### src/rtl/cpu_ctrl_seq.sv
// Instruction sequencer for the basic-computer CPU: owns PC/IR/EA and walks
// fetch/decode/indirect/resolve/execute against a req/ack memory port.
module cpu_ctrl_seq #(
    parameter int DWIDTH   = 16,
    parameter int AWIDTH   = 12,
    parameter int RESET_PC = 0,
    parameter int INT_VEC  = 0,
    localparam int OPW     = DWIDTH - 1 - AWIDTH
) (
    input  logic              clk,
    input  logic              reset_n,
    input  logic              i_start,
    input  logic              i_irq,
    input  logic              i_ien,
    output logic              o_mem_req,
    output logic              o_mem_we,
    output logic [AWIDTH-1:0] o_mem_addr,
    output logic [DWIDTH-1:0] o_mem_wdata,
    input  logic              i_mem_ack,
    input  logic [DWIDTH-1:0] i_mem_rdata,
    output logic              o_exec,
    output logic [OPW-1:0]    o_opcode,
    output logic              o_ind,
    output logic              o_reg_ref,
    output logic              o_io_ref,
    output logic [AWIDTH-1:0] o_ea,
    output logic [DWIDTH-1:0] o_ir,
    output logic [AWIDTH-1:0] o_pc,
    input  logic              i_ex_done,
    input  logic              i_skip,
    input  logic              i_pc_load,
    input  logic [AWIDTH-1:0] i_pc_value,
    output logic              o_busy,
    output logic              o_halt,
    output logic              o_int_ack
);

    typedef enum logic [2:0] {
        S_IDLE, S_FETCH, S_DECODE, S_INDIRECT, S_RESOLVE, S_EXEC, S_INTR, S_HALT
    } state_t;

    localparam logic [AWIDTH-1:0] RESET_PC_A = AWIDTH'(RESET_PC);
    localparam logic [AWIDTH-1:0] INT_VEC_A  = AWIDTH'(INT_VEC);
    localparam logic [OPW-1:0]    OP_BUN     = OPW'(4);

    state_t              state, next_state, dispatch;
    logic [AWIDTH-1:0]   pc, ea;
    logic [DWIDTH-1:0]   ir;
    logic                mem_req_q, exec_q, int_ack_q;
    logic                xfer;
    logic [OPW-1:0]      opcode;
    logic                ind, reg_ref, io_ref;

    assign opcode  = ir[DWIDTH-2:AWIDTH];
    assign ind     = ir[DWIDTH-1];
    assign reg_ref = (&opcode) & ~ind;
    assign io_ref  = (&opcode) & ind;
    assign xfer    = mem_req_q & i_mem_ack;

    always_ff @(posedge clk or negedge reset_n) begin
        if (!reset_n) state <= S_IDLE;
        else          state <= next_state;
    end

    always_comb begin
        dispatch   = (i_irq && i_ien) ? S_INTR : S_FETCH;
        next_state = state;
        case (state)
            S_IDLE, S_HALT: if (i_start) next_state = dispatch;
            S_FETCH:        if (xfer) next_state = S_DECODE;
            S_DECODE: begin
                if (reg_ref && ir[0])  next_state = S_HALT;
                else if (&opcode)      next_state = S_EXEC;
                else if (ind)          next_state = S_INDIRECT;
                else                   next_state = S_RESOLVE;
            end
            S_INDIRECT:     if (xfer) next_state = S_RESOLVE;
            S_RESOLVE:      next_state = (opcode == OP_BUN) ? dispatch : S_EXEC;
            S_EXEC:         if (i_ex_done) next_state = dispatch;
            S_INTR:         if (xfer) next_state = S_FETCH;
            default:        next_state = S_IDLE;
        endcase
    end

    always_ff @(posedge clk or negedge reset_n) begin
        if (!reset_n) begin
            pc <= RESET_PC_A;
            ir <= '0;
            ea <= '0;
        end else begin
            case (state)
                S_FETCH: if (xfer) begin
                    ir <= i_mem_rdata;
                    pc <= pc + AWIDTH'(1);
                end
                S_DECODE:   ea <= ir[AWIDTH-1:0];
                S_INDIRECT: if (xfer) ea <= i_mem_rdata[AWIDTH-1:0];
                S_RESOLVE:  if (opcode == OP_BUN) pc <= ea;
                S_EXEC: if (i_ex_done) begin
                    if (i_pc_load)   pc <= i_pc_value;
                    else if (i_skip) pc <= pc + AWIDTH'(1);
                end
                S_INTR:     if (xfer) pc <= INT_VEC_A + AWIDTH'(1);
                default: ;
            endcase
        end
    end

    // Request is registered off the next state; clearing it on a completed
    // transfer forces one idle cycle before any back-to-back request.
    always_ff @(posedge clk or negedge reset_n) begin
        if (!reset_n) begin
            mem_req_q <= 1'b0;
            exec_q    <= 1'b0;
            int_ack_q <= 1'b0;
        end else begin
            mem_req_q <= (next_state inside {S_FETCH, S_INDIRECT, S_INTR}) && !xfer;
            exec_q    <= (next_state == S_EXEC) && (state != S_EXEC);
            int_ack_q <= (state == S_INTR) && xfer;
        end
    end

    always_comb begin
        o_busy      = !(state inside {S_IDLE, S_HALT});
        o_halt      = (state == S_HALT);
        o_mem_we    = (state == S_INTR);
        o_mem_wdata = {{(DWIDTH-AWIDTH){1'b0}}, pc};
        o_mem_addr  = pc;
        if (state == S_INDIRECT) o_mem_addr = ea;
        else if (state == S_INTR) o_mem_addr = INT_VEC_A;
    end

    assign o_mem_req = mem_req_q;
    assign o_exec    = exec_q;
    assign o_int_ack = int_ack_q;
    assign o_opcode  = opcode;
    assign o_ind     = ind;
    assign o_reg_ref = reg_ref;
    assign o_io_ref  = io_ref;
    assign o_ea      = ea;
    assign o_ir      = ir;
    assign o_pc      = pc;

endmodule

### config.mk
export PLATFORM = asap7
export DESIGN_NAME = cpu_ctrl_seq
export DESIGN_NICKNAME = d
export VERILOG_FILES = /design/src/rtl/cpu_ctrl_seq.sv
export SDC_FILE = /design/constraint.sdc
export NUM_CORES = 1
export LEC_CHECK = 0
export BUFFER_PORTS_ARGS = -buffer_cell BUFx2_ASAP7_75t_R
export CAP_MARGIN = 20
export CORE_MARGIN = 1.5
export CORE_UTILIZATION = 43
export CORNER = WC
export CTS_CLUSTER_DIAMETER = 50
export DETAILED_ROUTE_END_ITERATION = 16
export PLACE_DENSITY = 0.7
export SLEW_MARGIN = 30
export SYNTH_ARGS = -nofsm -noshare
export SYNTH_HDL_FRONTEND = slang
export SYNTH_SLANG_ARGS = --single-unit
### constraint.sdc
# times in ps, capacitances in fF
create_clock -name clk -period 623 [get_ports clk]
set_clock_uncertainty 20 [all_clocks]
set_input_delay 93.45 -clock clk [delete_from_list [all_inputs] [get_ports clk]]
set_output_delay 93.45 -clock clk [all_outputs]
set_load 2 [all_outputs]
# [Word level (Yosys, flattened, before mapping)]
# Index checks and enable logic that the tools add are counted.
[totals] n_memories=0 in_bits=37 elab_cells=70 mem_bits_rw=0 latch_bits=0 ff_bits=46 out_inout_bits=80 mem_bits_ro=0
[op_classes] div=0 n_shift=0 bitwise_logic=4 n_mul=0 n_mux=22 order_cmp=0 eq_ne=19 n_addsub=1 reduce_logical=17
[ops] cell="two-way mux 12 bit" count=9
[ops] cell="case mux 12 bit (4 select lines)" count=1
[ops] cell="two-way mux 3 bit" count=10
[ops] cell="case mux 12 bit (2 select lines)" count=1
[ops] cell="equality test 3 bit, second input constant" count=7
[ops] cell="case mux 3 bit (7 select lines)" count=1
[ops] cell="adder 12 x 1 -> 12 bit, second input constant" count=1
[ops] cell="equality test 3 x 2 -> 1 bit, second input constant" count=3
[ops] cell="inequality test 2 bit, second input constant" count=4
[ops] cell="equality test 3 x 1 -> 1 bit, second input constant" count=2
[ops] cell="inequality test 3 bit, second input constant" count=2
[ops] cell="AND reduction 6 bit" count=1
[ops] cell="logical AND 1 bit" count=5
[ops] cell="AND reduction 2 bit" count=2
[ops] cell="nonzero test 2 bit" count=2
[ops] cell="nonzero test 4 bit" count=1
[ops] cell="AND 1 bit" count=3
[ops] cell="zero test 3 bit" count=1
[ops] cell="AND reduction 3 bit" count=1
[ops] cell="nonzero test 3 bit" count=1
[ops] cell="zero test 1 bit" count=2
[ops] cell="inequality test 2 x 1 -> 1 bit, second input constant" count=1
[ops] cell="OR reduction 2 bit" count=1
[ops] cell="inverter 1 bit" count=1

# [Longest topological paths before layout]
# Gate-level depths: netlist of the first run.
[depth] ltp_word=8 mapped_depth=9 depth_no_buf=6

# [Worst setup path before layout of the first run]
# Ideal clock, no wire load.
[synth_path] kind="register to output" startpoint="reg state[0]" endpoint="out o_mem_addr[10]" stages_incl_launch_ff=7 n_path_buf=3 arrival_ps=400.8 slack_ps=108.8 required_ps=509.6 cell_sequence="DFFASRHQNx1 > BUFx2 > OR3x1 > BUFx2 > NAND2x1 > BUFx2 > OAI22x1"
[synth_between] elab_chain_cells=3 elab_cells_between_ends=4 classes_between="eq/ne: 2; mux: 2"
[synth_rtl] element="start, declared" line="46" source="state_t state, next_state, dispatch;"
[synth_rtl] element="start signal, assigned" line="62" source="else state <= next_state;"
[synth_rtl] element="equality test 3 bit" line="130" source="else if (state == S_INTR) o_mem_addr = INT_VEC_A;"
[synth_rtl] element="two-way mux 12 bit" line="130"
[synth_rtl] element="two-way mux 12 bit (*)" line="129" source="if (state == S_INDIRECT) o_mem_addr = ea;"
[synth_rtl] element="end, declared" line="17" source="output logic [AWIDTH-1:0] o_mem_addr,"
# Every way passes the cells marked *; elsewhere a longest branch is shown, timed or not.

# [Worst setup path in the final report of the first run]
# Ends and elaborated chain as after synthesis.

==> impl_metrics.toml, run 1 <==
[status]
status = "complete, no violations"

[synth]
synth_cell_type_count = 39
postSynthAreaPerCell_um2 = 0.129
synth_top_area_share = 0.383
yosysSeqAreaShare = 0.383
ys_ff_latch = 46
instance_count_of_the_mapped_netlist = 352
yosysWarningCount = 1
post-synth-top-area-cell = "DFFASRHQNx1"
ys_dominant_reg_cell = "DFFASRHQNx1"
synth.area.top_cells = "DFFASRHQNx1, AO21x1, INVx1"
async_reset_ff_frac = 1.00
netlist_area_um2 = 45.5

[pwr]
total_leakage_power_nw = 570
post-layout-total-power_mw = 0.461
worst_ir_drop_vdd_mv = 2.93
total_power_per_unit_cell_area_nw_per_um2 = 8200

[placed_design]
placedCellCount = 554
dpl_worst_slack_ps = 95.6
dpl_cell_area_um2 = 55.1
routabilityCongestion = 0.578
detailedPlacementHpwl_um = 930
number_of_input_and_output_port_buffers_inserted = 112

[routing]
detailroute.via_count = 3931
drtPass1Iterations = 4
drt-initial-drc-count = 177
ant_nets = 0
routed_via_density = 6.98
totalWireLength_um = 1150
post-route-drc-count = 0
post_drt_wl_per_cell_um = 2.05

[cts]
cts_htree_levels = 2
post_cts.repair.setup_buffers = 0
cts_root_buffer = "BUFx2"
cts_inserted_buffers = 5
cts_num_sinks = 46
tritoncts = "done"
worst_setup_hold_path_clk_slew_ps = 74
clk_latency_ps = 89
clk_path_buf_depth = 2

[timing]
max_slew_margin = 0.450
post-route-min-period_ps = 595
finalHoldWorstSlack_ps = 9.38
layout_setup_ws_ps = 28.0
timing_worst_slew_pin_value_ps = 176
max_freq_mhz = 1680
hold_viol = 0
fin_crit_sh = 0.955
maxSlewViolCount = 0
timing.setup.tns_ps = 0
rsz_0062_raised_after_global_routing = "no"
setup-violations-final = 0

[critical_path]
timing_worst_setup_path_type = "flip-flop to output port"
crit_arrival_ps = 482
worstPathRequired_ps = 510
crit_fanout = 16
reg2reg_slack_ps = 66
timing.critical_path.from_type = "flip-flop"
cp-end-kind = "output port"

[global_route]
overflow = 0
global_route.usage.total = 0.0780
via_count_of_the_first_global_routing_pass = 3534
grt_first_pass_wirelength_um = 1830
grt_start_max_net_pins = 38

[floorplan]
top_level_ports = 117
initial_core_util = 0.444
placeableCoreArea_um2 = 102
die_width_um = 13.3
floorplan.die_area_um2 = 176
dieHeight_um = 13.3
placementRows = 37

[hold_path]
hold_path_class = "primary input to flip-flop"

[layout]
area_delta_synth_final_pct = 23.5
postLayoutCellArea_um2 = 56.2
antenna_cells = 0
filler_cell_count = 604
final-instance-count-excl-fill = 563
fin_util = 0.548
layout_common_cells = "BUFx2, INVx1, DFFASRHQNx1, TIEHIx1, AO21x1"
layout.cells.most_common = "BUFx2"
final_nets = 525
drive_above_1_share = 0.401

[run]
cap_violations = 0
==> sequential cells by signal (all words and copies together), names as in the netlist <==
| signal | flops |
|---|---|
| state | 3 |
| o_ir | 16 |
| o_exec | 1 |
| o_mem_req | 1 |
| o_int_ack | 1 |
| o_ea | 12 |
| o_pc | 12 |
==> worst max-delay path, cell delays in order (launching register included) <==
cell and delay, ps:
DFFASRHQNx1 114, BUFx2 65, OR3x1 66, BUFx3 67, OAI22x1 33, BUFx2 41
==> cell type report <==
type / instances / area [µm²] / share of cell area
flip-flops and latches: 46 / 17.4 / 0.310
inverters: 58 / 2.64 / 0.0470
well taps: 74 / 2.16 / 0.0384
clock inverters: 3 / 0.510 / 0.00909
tie cells: 50 / 2.19 / 0.0389
clock buffers: 5 / 0.365 / 0.00649
multi-input cells: 204 / 21.9 / 0.389
repair buffers: 123 / 9.00 / 0.160
==> layer usage <==
| metal | track usage | share of wire | wire length (µm) |
|---|---|---|---|
| M7 | 0 | 0 | 0 |
| M6 | 0 | 0 | 0 |
| M5 | 0.0326 | 0.069 | 79 |
| M4 | 0.0251 | 0.12 | 138 |
| M3 | 0.150 | 0.46 | 527 |
| M2 | 0.176 | 0.35 | 407 |
==> path summary, 6_finish.rpt <==
path                                 from        endpoint  cells past startpoint
setup / recovery                 state[0]  o_mem_addr[10]                      5
hold / removal             i_mem_rdata[6]         o_ir[6]                      2
setup reg to reg                 state[0]         o_pc[7]                      7
hold reg to reg                   o_ea[1]         o_ea[1]                      1
max in group asynchronous         reset_n         o_pc[0]                      3
min in group asynchronous         reset_n        o_ir[15]                      2
==> power breakdown <==
part	switching, mW	internal [mW]
clock network	0.0247	0.00920
registers	0.0358	0.110
logic	0.154	0.127
==> Yosys cell counts, drive strengths merged (2+ instances only) <==
library cell and number:
INV 58, DFFASRHQN 46, BUF 42, AO21 35, AND2 22, NAND2 19
AOI21 13, OA211 13, AND3 12, OAI22 12, OA21 9, AO221 8
OR4 8, AO22 7, OR3 7, AO32 6, NOR2 6, AND4 5
OAI21 4, OR2 4, AND5 3, AO222 2, AOI22 2, NOR3 2
==> cell families (layout without fill, tap and decap cells) <==
logic type	count (synthesis)	in the layout	share of synthesized area
AOI/OAI and AO/OA	113	113	0.290
buffers and inverters	100	189	0.135
and+or+nand+nor	90	90	0.187
DFF	46	46	0.383
other	2	50	0.00192
xor gates and xnor gates	1	1	0.00353
==> repair_timing <==
| action | 4_1_cts | 5_1_grt |
|---|---|---|
| hold buffers | 1 | 0 |
| resized for setup | 1 | 1 |
| setup endpoints to repair | 12 | 12 |
| hold endpoints to repair | 1 | 0 |
(Power assumes the default switching activity.)
==> inputs of run 2 (changes only) <==
--- a/config.mk
+++ b/config.mk
@@ -12,7 +12,7 @@
 export CORNER = WC
 export CTS_CLUSTER_DIAMETER = 50
 export DETAILED_ROUTE_END_ITERATION = 16
-export PLACE_DENSITY = 0.7
+export PLACE_DENSITY = 0.69
 export SLEW_MARGIN = 30
 export SYNTH_ARGS = -nofsm -noshare
 export SYNTH_HDL_FRONTEND = slang
==> run 2 against run 1 <==
Core utilization grew 0.11 points. Die area is the same. Clock power grew 8.0%. Power grew 0.77%. Setup slack lost 4.9 ps. Cell count grew 0.18%. Fmax shrank 0.82%. Sequential cell count is the same. Critical endpoint is now o_mem_addr[0].
==> impl_metrics.toml, run 2 (synthesis gave the netlist of run 1 again) <==
[layout]
area_delta_synth_final_pct = 23.8
layout_common_cells = "BUFx2, INVx1, DFFASRHQNx1, TIEHIx1, AO21x1"
postLayoutCellArea_um2 = 56.3
layout.cells.most_common = "BUFx2"
drive_above_1_share = 0.402
fin_util = 0.549
largest_register_ff_count = 16
final-instance-count-excl-fill = 564
filler_cell_count = 616
final_nets = 526
final-seq-area_um2 = 17.4
antenna_cells = 0
total_area_of_multi_input_combinational_cells_um2 = 21.9

[routing]
routed_via_density = 6.83
totalWireLength_um = 1170
ant_nets = 0
detailroute.via_count = 3852
drt-initial-drc-count = 120
post-route-drc-count = 0
drtPass1Iterations = 4
post_drt_wl_per_cell_um = 2.08

[critical_path]
timing_worst_setup_path_type = "flip-flop to output port"
slowest_stage = "DFFASRHQNx1"
timing.critical_path.from_type = "flip-flop"
worstPathRequired_ps = 510
worstRegToRegCells = 6
longest_individual_stage_delay_on_the_worst_path_ps = 114
crit_fanout = 16
crit_arrival_ps = 486
cp-end-kind = "output port"
worst_path_cell_trace = "BUFx2 > OR3x1 > BUFx3 > OAI22x1 > BUFx2"
cpMostUsedCell = "BUFx2"

[floorplan]
placementRows = 37
die_width_um = 13.3
floorplan.die_area_um2 = 176
top_level_ports = 117
initial_core_util = 0.444
dieHeight_um = 13.3
placeableCoreArea_um2 = 102

[timing]
setup-violations-final = 0
rsz_0062_raised_after_global_routing = "no"
layout_setup_ws_ps = 23.1
finalHoldWorstSlack_ps = 6.92
timing_worst_slew_pin_value_ps = 179
post-route-min-period_ps = 600
max_slew_margin = 0.442
hold_viol = 0
timing.setup.tns_ps = 0
maxSlewViolCount = 0
fin_crit_sh = 0.963
max_freq_mhz = 1670

[cts]
post_cts.repair.setup_buffers = 0
worst_setup_hold_path_clk_slew_ps = 76
cts_inserted_buffers = 5
clk_latency_ps = 93
cts_root_buffer = "BUFx2"
tritoncts = "done"
cts_htree_levels = 2
cts_num_sinks = 46
clk_path_buf_depth = 2

[pwr]
post-layout-total-power_mw = 0.464
total_leakage_power_nw = 572
worst_ir_drop_vdd_mv = 2.57
total_power_per_unit_cell_area_nw_per_um2 = 8250

[placed_design]
placedCellCount = 554
dpl_worst_slack_ps = 96.2
dpl_cell_area_um2 = 55.1
detailedPlacementHpwl_um = 935
routabilityCongestion = 0.578
number_of_input_and_output_port_buffers_inserted = 112

[global_route]
overflow = 0
via_count_of_the_first_global_routing_pass = 3522
grt_start_max_net_pins = 27
global_route.usage.total = 0.0788
grt_first_pass_wirelength_um = 1840

[run]
cap_violations = 0

[hold_path]
hold_path_class = "primary input to flip-flop"
hold_depth = 3

[status]
status = "complete, no violations"
run 2: path summary, 6_finish.rpt:
check / startpoint / end / slack (ps)
min in group asynchronous: reset_n / o_ir[7] / 21
worst min-delay path: i_pc_value[6] / o_pc[6] / 7
worst max-delay path: state[0] / o_mem_addr[0] / 23
max in group asynchronous: reset_n / o_pc[1] / 395
worst max register to register: state[0] / o_pc[5] / 76
worst min register to register: o_ea[1] / o_ea[1] / 73
run 2: layer usage:
metal / global-route usage / up-vias / wire length [µm]
M5: 0.0376 / 0 / 84
M1: - / 1422 / -
M4: 0.0244 / 76 / 105
M3: 0.147 / 275 / 521
M7: 0 / - / 0
M2: 0.180 / 2079 / 460
M6: 0 / 0 / 0
run 2: repair_timing:
item                                    4_1_cts  5_1_grt
endpoints found under the hold margin         0       14
endpoints found under the setup margin       12        0
hold buffers                                  0        2
resized for setup                             2        0
run 2: worst max-delay path, delay by kind of cell (launching register included):
family                 cells  cell delay [ps]
AO/OA/AOI/OAI              1               35
AND/OR/NAND/NOR            1               67
buffers and inverters      3              175
flip-flops                 1              114
run 2: cell type report:
| type | instances | area share |
|---|---|---|
| Sequential cell | 46 | 0.310 |
| Tap cell | 74 | 0.0383 |
| Timing Repair Buffer | 124 | 0.161 |
| Inverter | 58 | 0.0469 |
| Clock buffer | 5 | 0.00648 |
| Multi-Input combinational cell | 204 | 0.389 |
| Tie cell | 50 | 0.0389 |
| Clock inverter | 3 | 0.0101 |
run 2: power by group:
part	switching [mW]	total (mW)	internal, mW
registers	0.0357	0.146	0.110
logic	0.154	0.282	0.127
clock network	0.0266	0.0366	0.00993
total	0.217	0.464	0.247
==> inputs of run 3 (changes only) <==
==> constraint.sdc (replaced) <==
# times in ps, capacitances in fF
create_clock -name clk -period 740 [get_ports clk]
set_clock_uncertainty 20 [all_clocks]
set_input_delay 111 -clock clk [delete_from_list [all_inputs] [get_ports clk]]
set_output_delay 111 -clock clk [all_outputs]
set_load 2 [all_outputs]
==> run 3 against run 2 <==
Critical path depth unchanged. Setup slack gained 22 ps. Critical path type unchanged. Critical endpoint is now o_mem_addr[10]. Largest cell class unchanged. Die area unchanged. First-iteration DRC count stayed put. Cell count shrank 1.4%. Core utilization is 0.64 points lower. Largest power group unchanged. Sequential power is 14% lower. Hold slack gained 9.4 ps.
==> impl_metrics.toml, run 3 (synthesis gave the netlist of run 1 again) <==
[status]
status = "complete, no violations"

[timing]
finalHoldWorstSlack_ps = 16.3
rsz_0062_raised_after_global_routing = "no"
fin_crit_sh = 0.939
post-route-min-period_ps = 695
setup-violations-final = 0
timing.setup.tns_ps = 0
max_freq_mhz = 1440
hold_viol = 0
max_slew_margin = 0.336
maxSlewViolCount = 0
timing_worst_slew_pin_value_ps = 212

[layout]
antenna_cells = 0
filler_cell_count = 608
drive_above_1_share = 0.390
final-instance-count-excl-fill = 556
final_nets = 518
largest_register_ff_count = 16
layout_common_cells = "BUFx2, INVx1, DFFASRHQNx1, TIEHIx1, AO21x1"
area_delta_synth_final_pct = 22.3
layout.cells.most_common = "BUFx2"

[critical_path]
timing_worst_setup_path_type = "flip-flop to output port"
cp-end-kind = "output port"
worst_path_cell_trace = "INVx1 > OR3x1 > NAND2x1 > OAI22x1 > BUFx2"
worstPathRequired_ps = 609
reg2reg_slack_ps = 118
crit_arrival_ps = 564
timing.critical_path.from_type = "flip-flop"
slowest_stage = "DFFASRHQNx1"
longest_individual_stage_delay_on_the_worst_path_ps = 155
crit_fanout = 12

[placed_design]
routabilityCongestion = 0.580
number_of_input_and_output_port_buffers_inserted = 112
placedCellCount = 548
detailedPlacementHpwl_um = 934

[hold_path]
hold_path_class = "primary input to async pin"

[pwr]
total_power_per_unit_cell_area_nw_per_um2 = 6960
post-layout-total-power_mw = 0.387
total_leakage_power_nw = 560
worst_ir_drop_vdd_mv = 2.38

[routing]
drtPass1Iterations = 4
post_drt_wl_per_cell_um = 2.08
routed_via_density = 6.88
drt-initial-drc-count = 120
post-route-drc-count = 0
ant_nets = 0
detailroute.via_count = 3824
totalWireLength_um = 1160

[global_route]
grt_start_max_net_pins = 26
overflow = 0
global_route.usage.total = 0.0774
via_count_of_the_first_global_routing_pass = 3472
grt_first_pass_wirelength_um = 1800

[cts]
worst_setup_hold_path_clk_slew_ps = 78
cts_resized = 0
cts_inserted_buffers = 5
post_cts.repair.setup_buffers = 0
cts_root_buffer = "BUFx2"
cts-hold-fix-buffers = 0
clk_path_buf_depth = 2
cts_htree_levels = 2
tritoncts = "done"
cts_num_sinks = 46
clk_latency_ps = 90

[floorplan]
initial_core_util = 0.444
die_width_um = 13.3
placementRows = 37
dieHeight_um = 13.3
placeableCoreArea_um2 = 102
floorplan.die_area_um2 = 176
top_level_ports = 117

[run]
cap_violations = 0
## run 3: critical path, delay by kind of cell, from the launching register on
family                 cells  cell delay [ps]
DFF                        1              155
and+or+nand+nor            2              165
AOI/OAI and AO/OA          1               44
buffers and inverters      2              107
## run 3: path summary, 6_finish.rpt
path,from,to,depth (start not counted)
min,reset_n,o_ir[7],1
min reg2reg,o_ea[1],o_ea[1],1
max,state[2],o_mem_addr[10],5
min in group clk,i_pc_value[6],o_pc[6],3
max in group asynchronous,reset_n,o_ir[6],2
max reg2reg,state[2],o_pc[5],6
## run 3: layout make-up
cell class                      instances  area, µm²  area share
Sequential cell                        46       17.4       0.313
Timing Repair Buffer                  116       8.46       0.152
Inverter                               58       2.64      0.0474
Tap cell                               74       2.16      0.0388
Clock buffer                            5      0.365     0.00655
Tie cell                               50       2.19      0.0393
Multi-Input combinational cell        204       21.8       0.392
Clock inverter                          3      0.569      0.0102
## run 3: power breakdown
group,switching [mW],internal [mW]
sequential,0.0323,0.0929
clock,0.0220,0.00834
combinational,0.126,0.105
total,0.180,0.206
## run 3: metal layers
metal / GRT usage / wire length, µm / vias up / share of wire
M5: 0.0314 / 74 / 0 / 0.064
M1: - / - / 1406 / -
M6: 0 / 0 / 0 / 0
M2: 0.175 / 449 / 2042 / 0.39
M7: 0 / 0 / - / 0
M3: 0.149 / 536 / 294 / 0.46
M4: 0.0246 / 99 / 82 / 0.085
## run 3: through the flow
step                      utilization  cell area [µm²]  setup WS, ps
after floorplan                     -             47.6           208
final                           0.543             55.6          45.4
after detailed placement        0.534             54.7           140
after global placement          0.534             54.7           151
after CTS                       0.543             55.6          48.2
after global routing            0.543             55.6          17.1
